[src/rtl/mem_port_arbiter.sv]
// Shares one memory port between instruction fetch and data access.
// Round-robin on contention, one outstanding transaction, WAIT timeout.
module mem_port_arbiter #(
    parameter int TIMEOUT = 16
) (
    input  logic        clk,
    input  logic        reset,
    input  logic        f_req,
    input  logic [31:0] f_addr,
    output logic        f_ack,
    output logic [31:0] f_rdata,
    input  logic        d_req,
    input  logic        d_we,
    input  logic [31:0] d_addr,
    input  logic [63:0] d_wdata,
    output logic        d_ack,
    output logic [63:0] d_rdata,
    output logic        mem_req,
    output logic        mem_we,
    output logic [31:0] mem_addr,
    output logic [63:0] mem_wdata,
    input  logic [63:0] mem_rdata,
    input  logic        mem_done,
    output logic        busy,
    output logic        timeout_err
);

    typedef enum logic [1:0] {
        S_IDLE,
        S_ISSUE,
        S_WAIT,
        S_RESP
    } state_t;

    state_t     state;
    state_t     state_nx;
    logic       win_d;
    logic       last_d;
    logic       abort;
    logic [7:0] cnt;
    logic       grant_d;
    logic       tmo;
    logic       any_req;

    // Data wins when alone, or on contention when fetch went last.
    assign grant_d = d_req && (!f_req || !last_d);
    assign any_req = f_req || d_req;
    assign tmo     = (cnt == 8'(TIMEOUT - 1));

    always_ff @(posedge clk) begin
        if (reset) begin
            state <= S_IDLE;
        end else begin
            state <= state_nx;
        end
    end

    always_comb begin
        state_nx = state;
        unique case (state)
            S_IDLE:  if (any_req) state_nx = S_ISSUE;
            S_ISSUE: state_nx = S_WAIT;
            S_WAIT:  if (mem_done || tmo) state_nx = S_RESP;
            S_RESP:  state_nx = S_IDLE;
            default: state_nx = S_IDLE;
        endcase
    end

    always_comb begin
        busy        = (state != S_IDLE);
        mem_req     = (state == S_ISSUE);
        f_ack       = (state == S_RESP) && !win_d;
        d_ack       = (state == S_RESP) && win_d;
        timeout_err = (state == S_RESP) && abort;
    end

    always_ff @(posedge clk) begin
        if (reset) begin
            win_d     <= 1'b0;
            last_d    <= 1'b1;
            abort     <= 1'b0;
            cnt       <= '0;
            mem_we    <= 1'b0;
            mem_addr  <= '0;
            mem_wdata <= '0;
            f_rdata   <= '0;
            d_rdata   <= '0;
        end else begin
            unique case (state)
                S_IDLE: begin
                    if (any_req) begin
                        win_d     <= grant_d;
                        mem_addr  <= grant_d ? d_addr : f_addr;
                        mem_we    <= grant_d && d_we;
                        mem_wdata <= grant_d ? d_wdata : '0;
                    end
                end
                S_ISSUE: begin
                    cnt   <= '0;
                    abort <= 1'b0;
                end
                S_WAIT: begin
                    if (mem_done || tmo) begin
                        // An aborted read returns zero rather than stale data.
                        abort <= !mem_done;
                        if (!win_d) begin
                            f_rdata <= mem_done ? mem_rdata[31:0] : '0;
                        end else if (!mem_we) begin
                            d_rdata <= mem_done ? mem_rdata : '0;
                        end
                    end else begin
                        cnt <= cnt + 8'd1;
                    end
                end
                S_RESP: begin
                    last_d <= win_d;
                end
                default: begin
                end
            endcase
        end
    end

endmodule

[config.mk]
export PLATFORM = asap7
export DESIGN_NAME = mem_port_arbiter
export DESIGN_NICKNAME = d
export VERILOG_FILES = /design/src/rtl/mem_port_arbiter.sv
export SDC_FILE = /design/constraint.sdc
export NUM_CORES = 1
export LEC_CHECK = 0
export CAP_MARGIN = 20
export CORE_ASPECT_RATIO = 0.5
export CORE_MARGIN = 2
export CORE_UTILIZATION = 50
export CORNER = BC
export DETAILED_ROUTE_END_ITERATION = 10
export DONT_BUFFER_PORTS = 1
export GPL_ROUTABILITY_DRIVEN = 0
export PLACE_DENSITY = 0.66
export SLEW_MARGIN = 20
export SYNTH_ARGS = -nofsm -noshare
export SYNTH_HDL_FRONTEND = slang
export SYNTH_SLANG_ARGS = --single-unit
[constraint.sdc]
# times in ps, capacitances in fF
create_clock -name clk -period 490 [get_ports clk]
set_clock_uncertainty 15 [all_clocks]
set_input_delay 49 -clock clk [delete_from_list [all_inputs] [get_ports clk]]
set_output_delay 49 -clock clk [all_outputs]
set_load 0.5 [all_outputs]
==> impl_metrics.yaml, run 1 <==
clock_tree:
  htreeDepth: 1
  cts_buffer_depth: 3
  cts_buffers: 11
  clk_latency_ps: 61
  cts_root_buf: "BUFx8"
  cts_sinks: 206
  cts_setup_buffers: 0
  clkTransAtPathRegs_ps: 17
  cts_tree: "built"
floorplanning:
  core_area_um2: 274.0
  placementRows: 43
  initial_core_util_pct: 51.13
  dieArea_um2: 438.2
  die_w_um: 27.67
  num_io_pins: 396
  die_h_um: 15.84
routing:
  dr_wl_m4_um: 420
  drc_errors: 0
  postRouteAntennaNets: 0
  num_vias: 11290
  wl_m2_um: 1194
  vias_per_cell: 7.635
  dr.pass1.iters: 4
  initialDrtViolationCount: 366
  m3_length_um: 1944
  detail_route.wl_per_cell_um: 2.709
  wl_um: 4007
min_path:
  hold_depth: 3
  hold_class: "in2reg"
  hold_end: "d_rdata[2]"
  hp-start: "mem_rdata[2]"
worst_setup_path:
  end_kind: "register"
  rr_endpoint: "mem_wdata[39]"
  cp-start-kind: "register"
  path_common_cell: "OA211x2"
  cp_max_fo: 66
  crit_chain: "OA211x2 -> OA211x2 -> AO22x1 -> BUFx2 -> AND2x2"
  worstPathArrival_ps: 374
  crit_required_ps: 534
  slowest_delay_ps: 85
  rrSetupSlack_ps: 160
  slowest_stage: "OA211x2"
  critPathKind: "reg2reg"
  r2r_cells: 5
  r2r-start: "state[0]"
logic_synthesis:
  yosys.area_share.simple_pct: 17.93
  ys_types: 28
  synth_top_area_cell: "DFFHQNx1"
  synth_nets: 1328
  ys_ff_latch: 206
  synthAdderAreaFrac_pct: 0
  synthXorXnorAreaFrac_pct: 0
  ys_seq_area_share_pct: 42.88
  synth_compound_area_share_pct: 27.05
  synth_comb_area_leader: "compound AO/OA/AOI/OAI gates"
  synthDominantCellAreaShare_pct: 42.88
  synth.area.top_cells: "DFFHQNx1, INVx1, AO21x1"
  synthCells: 1130
  ys_warn_count: 1
  synth.avg_cell_area_um2: 0.1240
  syn_area_um2: 140.1
sta:
  layout_setup_ws_ps: 159.5
  timing.slew.headroom_pct: 29.27
  period_minus_slack_ps: 330.5
  setup_tns_ps: 0
  final_hold_viol_count: 1
  report.final.slew_viol_count: 0
  worstMarginPinSlew_ps: 226.3
  fmax_mhz: 3026
  period_share_pct: 67.44
  setup_viol: 0
  rsz0062_at_grt: "no"
  whs_ps: -0.1009
finish:
  final_nets: 1588
  multi_input_area_um2: 63.04
  drive_above_1_share_pct: 41.42
  num_antenna_cells: 0
  syn_to_final_growth_pct: 17.04
  final_cells: 1479
  regArea_um2: 60.07
  n_fill_cell: 1305
global_route:
  grt_max_degree: 99
  gr-total-overflow: 0
  grt_pass1_wl_um: 5593
  first_global_vias: 9996
  grtUsageTotal_pct: 9.966
place:
  pre_cts_ws_ps: 184.2
  place_hpwl_um: 2650
  place_inst: 1125
  io_buffers: 0
status:
  outcome: "finished with violations"
  violations: "hold timing"
power_and_ir_drop:
  power_mw: 1.308
  irDropWorstVdd_v: 0.004316
  p_leak_nw: 104.8
  power_density_mw_per_mm2: 7976
run:
  drv_cap: 0
power breakdown:
group          total (mW)  switching [mW]  internal [mW]
sequential          0.685          0.0125          0.672
combinational       0.216           0.105          0.111
clock               0.407           0.214          0.194
repair_timing:
item                       CTS  global route
setup endpoints to repair    0             0
hold buffers               229           109
hold endpoints to repair   198            81
metrics by stage:
stage / utilization [%] / cell area (µm²) / hold WS [ps]
finish: 59.84 / 164.0 / -0.1009
global route: 59.84 / 164.0 / -0.4354
CTS: 56.94 / 156.0 / -16.06
detailed placement: 49.52 / 135.7 / 30.30
global placement: 49.52 / 135.7 / 29.95
floorplan: - / 140.1 / 29.21
area by class of cell:
type | count | area share [%]
well taps | 86 | 1.530
clock inverters | 1 | 0.04446
flip-flops and latches | 206 | 36.64
inverters | 209 | 5.594
clock buffers | 15 | 2.116
repair buffers | 346 | 15.62
multi-input cells | 616 | 38.45
synth_stat cells (all sizes together):
cell type  number
OR2            34
AO33            1
AO22           65
NOR2           41
OR5             3
AND4           37
AO221           2
AO21          100
NOR3            1
AND2           70
AND3           40
AO31            1
BUF            99
OA211          69
OA21           36
DFFHQN        206
NAND2          38
AOI21          64
INV           209
AND5            2
AO32            2
OR3             3
OAI21           3
OA222           1
OR4             3
cells in the final DEF (no fill, tap or decap), drive strengths merged:
cell and n:
BUF 361, INV 210, DFFHQN 206, AO21 100, AND2 70, OA211 69, AO22 65, AOI21 64
NOR2 41, AND3 40, NAND2 38, AND4 37, OA21 36, OR2 34, OAI21 3, OR3 3
OR5 3, OR4 3, AND5 2, AO221 2, AO32 2, NOR3 1, AO31 1, OA222 1
AO33 1
how the worst max path moves through the flow:
stage,startpoint,end,slack [ps],cells after the start
detailed placement,state[0],mem_wdata[43],184,4
global placement,state[0],mem_wdata[40],186,4
global route,state[0],mem_wdata[39],154,5
floorplan,d_req,mem_wdata[49],280,7
finish,state[0],mem_wdata[39],160,5
CTS,state[0],mem_wdata[41],178,5
critical path: cells and delay by family (launching register included):
family	cells	cell delay (ps)
buf+inv	1	15
simple gates	1	13
flops	1	57
compound gates	3	197
state kept, by name (all words and copies together), names as in the netlist, 2 cells and up:
name	count
mem_wdata	64
mem_addr	32
cnt	8
state	2
f_rdata	32
d_rdata	64
cells by family after synthesis:
logic type	count (synthesis)
flip-flops	206
AO/OA/AOI/OAI	344
buffers and inverters	308
AND/OR/NAND/NOR	272
metal layers:
metal / share of wire [%] / GRT usage, %
M2: 30 / 17.47
M4: 10 / 4.605
M3: 49 / 20.96
M6: 0 / 0
M7: 0 / 0
M5: 11 / 5.854
Note: power is estimated with default switching activity, not from simulation.
==> inputs of run 2 (changes only) <==
Settings changed: ABC_AREA set to 1.
Clock period 490 ps to 315 ps, I/O delays scaled along.
==> run 2 against run 1 <==
Net effect: total power grew 82%; critical path depth grew 2; non-clock buffer count grew 241; critical path type unchanged; synthesized cell count grew 9.9%; the flow still finishes with violations (hold timing); first-iteration DRC count shrank 13%; hold slack lost 26 ps; area after synthesis grew 12%; largest cell class unchanged; fmax grew 7.7%; cell area grew 22%.
==> impl_metrics.yaml, run 2 <==
status:
  outcome: "finished with violations"
  violations: "hold timing"
sta:
  timing.slew.headroom_pct: 28.57
  period_minus_slack_ps: 307.0
  rsz0062_at_grt: "no"
  setup_tns_ps: 0
  final_hold_viol_count: 122
  fmax_mhz: 3258
  layout_setup_ws_ps: 8.024
  report.final.slew_viol_count: 0
  worstMarginPinSlew_ps: 228.6
  setup_viol: 0
  whs_ps: -25.93
  period_share_pct: 97.45
clock_tree:
  cts_buffer_depth: 3
  htreeDepth: 1
  cts_buffers: 12
  cts_sinks: 206
  cts_tree: "built"
  clkTransAtPathRegs_ps: 15
  cts_root_buf: "BUFx8"
  clk_latency_ps: 63
  post_cts_resized: 0
global_route:
  gr-total-overflow: 0
  grt-busiest-layer: "M3"
  grt_use_m4_pct: 5.624
  m2_usage_pct: 16.57
  grtUsageTotal_pct: 10.02
  grt_max_degree: 169
  grt_pass1_wl_um: 6227
  first_global_vias: 11090
  grt_util_m3_pct: 20.42
worst_setup_path:
  end_kind: "register"
  crit_required_ps: 352
  r2r-start: "state[1]"
  worstPathArrival_ps: 344
  rrSetupSlack_ps: 8
  cp-start-kind: "register"
  critPathKind: "reg2reg"
  cp_max_fo: 64
  rr_endpoint: "mem_wdata[40]"
  r2r_cells: 7
floorplanning:
  initial_core_util_pct: 51.77
  num_io_pins: 396
  core_area_um2: 303.8
  dieArea_um2: 481.0
  die_h_um: 16.54
  placementRows: 45
  die_w_um: 29.08
routing:
  wl_um: 4569
  vias_per_cell: 7.044
  drc_errors: 0
  dr_wl_m4_um: 556
  m3_length_um: 2265
  dr.pass1.iters: 4
  initialDrtViolationCount: 320
  wl_m2_um: 1271
  num_vias: 12950
  detail_route.wl_per_cell_um: 2.486
  postRouteAntennaNets: 0
logic_synthesis:
  ys_warn_count: 1
  ys_types: 25
  ys_seq_area_share_pct: 38.20
  synthCells: 1242
  syn_area_um2: 157.3
  synth_nets: 1440
  synth_top_area_cell: "DFFHQNx1"
  synthFlopType: "DFFHQNx1"
  ys_async_sr_fraction_pct: 0
  synth.area.top_cells: "DFFHQNx1, AOI21x1, OAI21x1"
  synthDominantCellAreaShare_pct: 38.20
  ys_ff_latch: 206
  synth.top_cells.by_count: "INVx1, DFFHQNx1, AOI21x1"
  synth.most_common_cell: "INVx1"
  synth.avg_cell_area_um2: 0.1266
finish:
  final_nets: 1940
  num_antenna_cells: 0
  final_common_cell: "BUFx2"
  layout_common_cells: "BUFx2, INVx1, DFFHQNx1"
  reg.largest.list: "d_rdata: 64 flops, mem_wdata: 64 flops"
  syn_to_final_growth_pct: 26.75
  drive_above_1_share_pct: 45.31
place:
  pre_cts_ws_ps: 67.86
  place_hpwl_um: 2905
  io_buffers: 0
min_path:
  hold_end: "d_rdata[34]"
  hold_depth: 3
  hp-start: "mem_rdata[34]"
  hold_class: "in2reg"
run:
  drv_cap: 0
power_and_ir_drop:
  p_leak_nw: 132.3
  power_density_mw_per_mm2: 11960
  irDropWorstVdd_v: 0.005401
==> run 2: cell types whose count changed in the layout (fill, tap and decap cells not counted), sizes merged, moves of 45 or more <==
cell / previous run / this run
AOI22: 0 / 65
OAI21: 3 / 102
AO21: 100 / 38
AO22: 65 / 0
NOR2: 41 / 86
OA211: 69 / 0
BUF: 361 / 605
NAND3: 0 / 64
==> run 2: final cells by class <==
cell class,count,area [µm²]
fillers,1408,104.5
multi-input cells,688,76.76
flip-flops and latches,206,60.07
repair buffers,587,44.05
inverters,247,10.92
clock buffers,18,4.505
well taps,90,2.624
clock inverters,2,0.3937
==> run 2: where the power goes <==
part           internal (mW)  total (mW)  switching, mW
combinational          0.250       0.554          0.305
sequential              1.05        1.07         0.0160
clock                  0.399       0.762          0.363
total                   1.70        2.38          0.683
==> run 2: repair_timing <==
item,4_1_cts,5_1_grt
hold buffers,255,309
endpoints found under the hold margin,199,181
setup buffers,0,0
==> run 2: worst max-delay path by stage <==
stage / startpoint / endpoint / slack (ps)
2_1_floorplan: cnt[0] / cnt[6] / 108
3_5_place_dp: cnt[0] / d_rdata[16] / 68
6_report: state[1] / mem_wdata[40] / 8
4_1_cts: state[1] / mem_wdata[35] / 51
3_3_place_gp: last_d / mem_addr[27] / 70
5_1_grt: state[1] / mem_wdata[13] / 29
==> run 2: metal layers <==
layer  vias to the layer above  share of wire [%]
M7                           -                  0
M6                           0                  0
M5                           2                 10
M4                         365                 12
M3                         978                 50
M2                        6639                 28
M1                        4963                  -
==> run 2: logic make-up (layout without fill, tap and decap cells) <==
| family | after synthesis | in the layout | share of synthesized area, % |
|---|---|---|---|
| DFF | 206 | 206 | 38.20 |
| buffers and inverters | 348 | 854 | 13.04 |
| AOI/OAI and AO/OA | 380 | 380 | 28.05 |
| and+or+nand+nor | 308 | 308 | 20.72 |
==> run 2: metrics by stage <==
step           total power [mW]  area (µm²)  std cells  hold slack, ps  utilization [%]
2_1_floorplan             1.479       157.3       1242           17.35                -
3_3_place_gp              1.461       152.8       1253           17.57            50.29
3_5_place_dp              1.464       152.8       1253           17.85            50.29
4_1_cts                   2.265       176.3       1528          -35.91            58.02
5_1_grt                   2.435       199.3       1838          -25.84            65.62
6_report                  2.383       199.3       1838          -25.93            65.62
==> run 2: critical path, cell delays in order, from the launching register on <==
cell and delay (ps):
DFFHQNx1 56, NAND2x2 18, AO21x2 33, BUFx6f 30, AOI22x1 25, BUFx2 23, NOR2x1 7, BUFx2 16
==> inputs of run 3 (changes only) <==
==> constraint.sdc (replaced) <==
# times in ps, capacitances in fF
create_clock -name clk -period 315 [get_ports clk]
set_clock_uncertainty 15 [all_clocks]
set_input_delay 63 -clock clk [delete_from_list [all_inputs] [get_ports clk]]
set_output_delay 63 -clock clk [all_outputs]
set_load 0.5 [all_outputs]
==> run 3 against run 2 <==
Net effect: the flow still finishes with violations (hold timing); die area did not move; hold slack improved by 26 ps; via count fell by 12%; register-to-register slack improved by 19 ps; largest power group unchanged; clock power fell by 0.8%; global-route usage fell by 0.26 points; wire length fell by 9.0%; setup slack improved by 19 ps; fmax rose by 6.7%; combinational power fell by 16%; clock-buffer cell count fell by 1.
==> impl_metrics.yaml, run 3 (synthesis gave the netlist of run 2 again) <==
status:
  violations: "hold timing"
  outcome: "finished with violations"
sta:
  period_share_pct: 91.36
  final_hold_viol_count: 1
  report.final.slew_viol_count: 0
  fmax_mhz: 3475
  setup_tns_ps: 0
  setup_viol: 0
  rsz0062_at_grt: "no"
  worstMarginPinSlew_ps: 204.0
  timing.slew.headroom_pct: 36.25
  period_minus_slack_ps: 287.8
  whs_ps: -0.02322
floorplanning:
  dieArea_um2: 481.0
  die_h_um: 16.54
  die_w_um: 29.08
  initial_core_util_pct: 51.77
  core_area_um2: 303.8
  placementRows: 45
  num_io_pins: 396
global_route:
  first_global_vias: 10530
  grtUsageTotal_pct: 9.755
  grt_max_degree: 169
  grt_pass1_wl_um: 6055
  gr-total-overflow: 0
worst_setup_path:
  crit_required_ps: 345
  slowest_delay_ps: 54
  cp_max_fo: 65
  slowest_stage: "DFFHQNx1"
  critPathKind: "reg2reg"
  crit_chain: "NAND2x2 -> AO21x2 -> BUFx6f -> AOI22x1 -> BUFx2 -> NOR2x1"
  cp-start-kind: "register"
  worstPathArrival_ps: 318
  end_kind: "register"
power_and_ir_drop:
  irDropWorstVdd_v: 0.004996
  p_leak_nw: 111.7
  seq_power_share_pct: 46.6
  clock_power_share_pct: 33.1
  combinationalPowerShare_pct: 20.3
  switchingPower_mw: 0.6561
  sw_frac_of_total_pct: 28.70
  power_density_mw_per_mm2: 13110
  internal_power_mw: 1.629
place:
  io_buffers: 0
  place_hpwl_um: 2880
  place_area_um2: 153.1
clock_tree:
  clk_latency_ps: 62
  cts_hold_buf: 192
  cts_tree: "built"
  post_cts_resized: 0
  cts_root_buf: "BUFx8"
  cts_buffer_depth: 3
  cts_setup_buffers: 0
  htreeDepth: 1
  cts_sinks: 206
  clkTransAtPathRegs_ps: 18
  cts_buffers: 12
routing:
  initialDrtViolationCount: 238
  m3_length_um: 1967
  drc_errors: 0
  wl_m2_um: 1245
  wl_um: 4160
  num_vias: 11350
  detail_route.wl_per_cell_um: 2.790
  postRouteAntennaNets: 0
  dr_wl_m4_um: 474
  dr.pass1.iters: 5
  vias_per_cell: 7.609
min_path:
  hold_class: "in2reg"
finish:
  drive_above_1_share_pct: 31.76
  fin_util_pct: 57.38
  num_antenna_cells: 0
  n_fill_cell: 1465
  syn_to_final_growth_pct: 10.85
  final_common_cell: "INVx1"
  layout_common_cells: "INVx1, BUFx2, DFFHQNx1"
  reg.largest.list: "d_rdata: 64 flops, mem_wdata: 64 flops"
  final_nets: 1593
  finalInstanceArea_um2: 174.3
run:
  drv_cap: 0
run 3: changes by cell type in the layout (fill, tap and decap cells not counted):
cell	before	now
BUFx2	564	216
BUFx6f	8	11
BUFx4f	2	0
BUFx16f	10	11
BUFx3	14	13
BUFx8	4	3
CKINVDCx10	0	1
CKINVDCx5p33	1	0
INVx3	2	3
run 3: worst paths after layout:
| kind | end | cells past startpoint | start | slack, ps |
|---|---|---|---|---|
| min | mem_addr[6] | 2 | f_addr[6] | -0.02 |
| max | mem_wdata[41] | 6 | state[0] | 27 |
| min reg2reg | d_rdata[7] | 3 | d_rdata[7] | 30 |
| max reg2reg | mem_wdata[41] | 6 | state[0] | 27 |
run 3: layout make-up:
cell class              count  area (µm²)  area share, %
multi-input cells         688       76.76          44.04
clock buffers              17       4.345          2.492
well taps                  90       2.624          1.506
flip-flops and latches    206       60.07          34.46
clock inverters             3      0.4957         0.2844
inverters                 247       10.92          6.265
repair buffers            240       19.10          10.96
run 3: layer usage:
metal  track usage (%)  vias up  share of wire [%]
M1                   -     4269                  -
M5               6.053        2                 11
M6                   0        0                  0
M2               16.80     5863                 30
M7                   0        -                  0
M4               5.090      364                 11
M3               19.94      847                 47
run 3: power by group through the flow:
stage               Sequential (mW)  Clock [mW]  Combinational [mW]
detailed placement             1.10           0               0.366
CTS                            1.07       0.762               0.430
finish                         1.07       0.756               0.463
floorplan                      1.10           0               0.379
global placement               1.10           0               0.363
global route                   1.07       0.786               0.482
run 3: critical path, delay by kind of cell, from the launching register on:
family	cells	cell delay, ps
AND/OR/NAND/NOR	2	26
flip-flops	1	54
AO/OA/AOI/OAI	2	59
buffers and inverters	2	51
run 3: metrics by stage:
| stage | power (mW) | instances | setup slack (ps) |
|---|---|---|---|
| after floorplan | 1.479 | 1242 | 106.5 |
| after global placement | 1.463 | 1255 | 62.93 |
| after detailed placement | 1.466 | 1255 | 59.83 |
| after CTS | 2.260 | 1467 | 45.93 |
| after global routing | 2.334 | 1491 | 27.49 |
| final | 2.286 | 1491 | 27.22 |
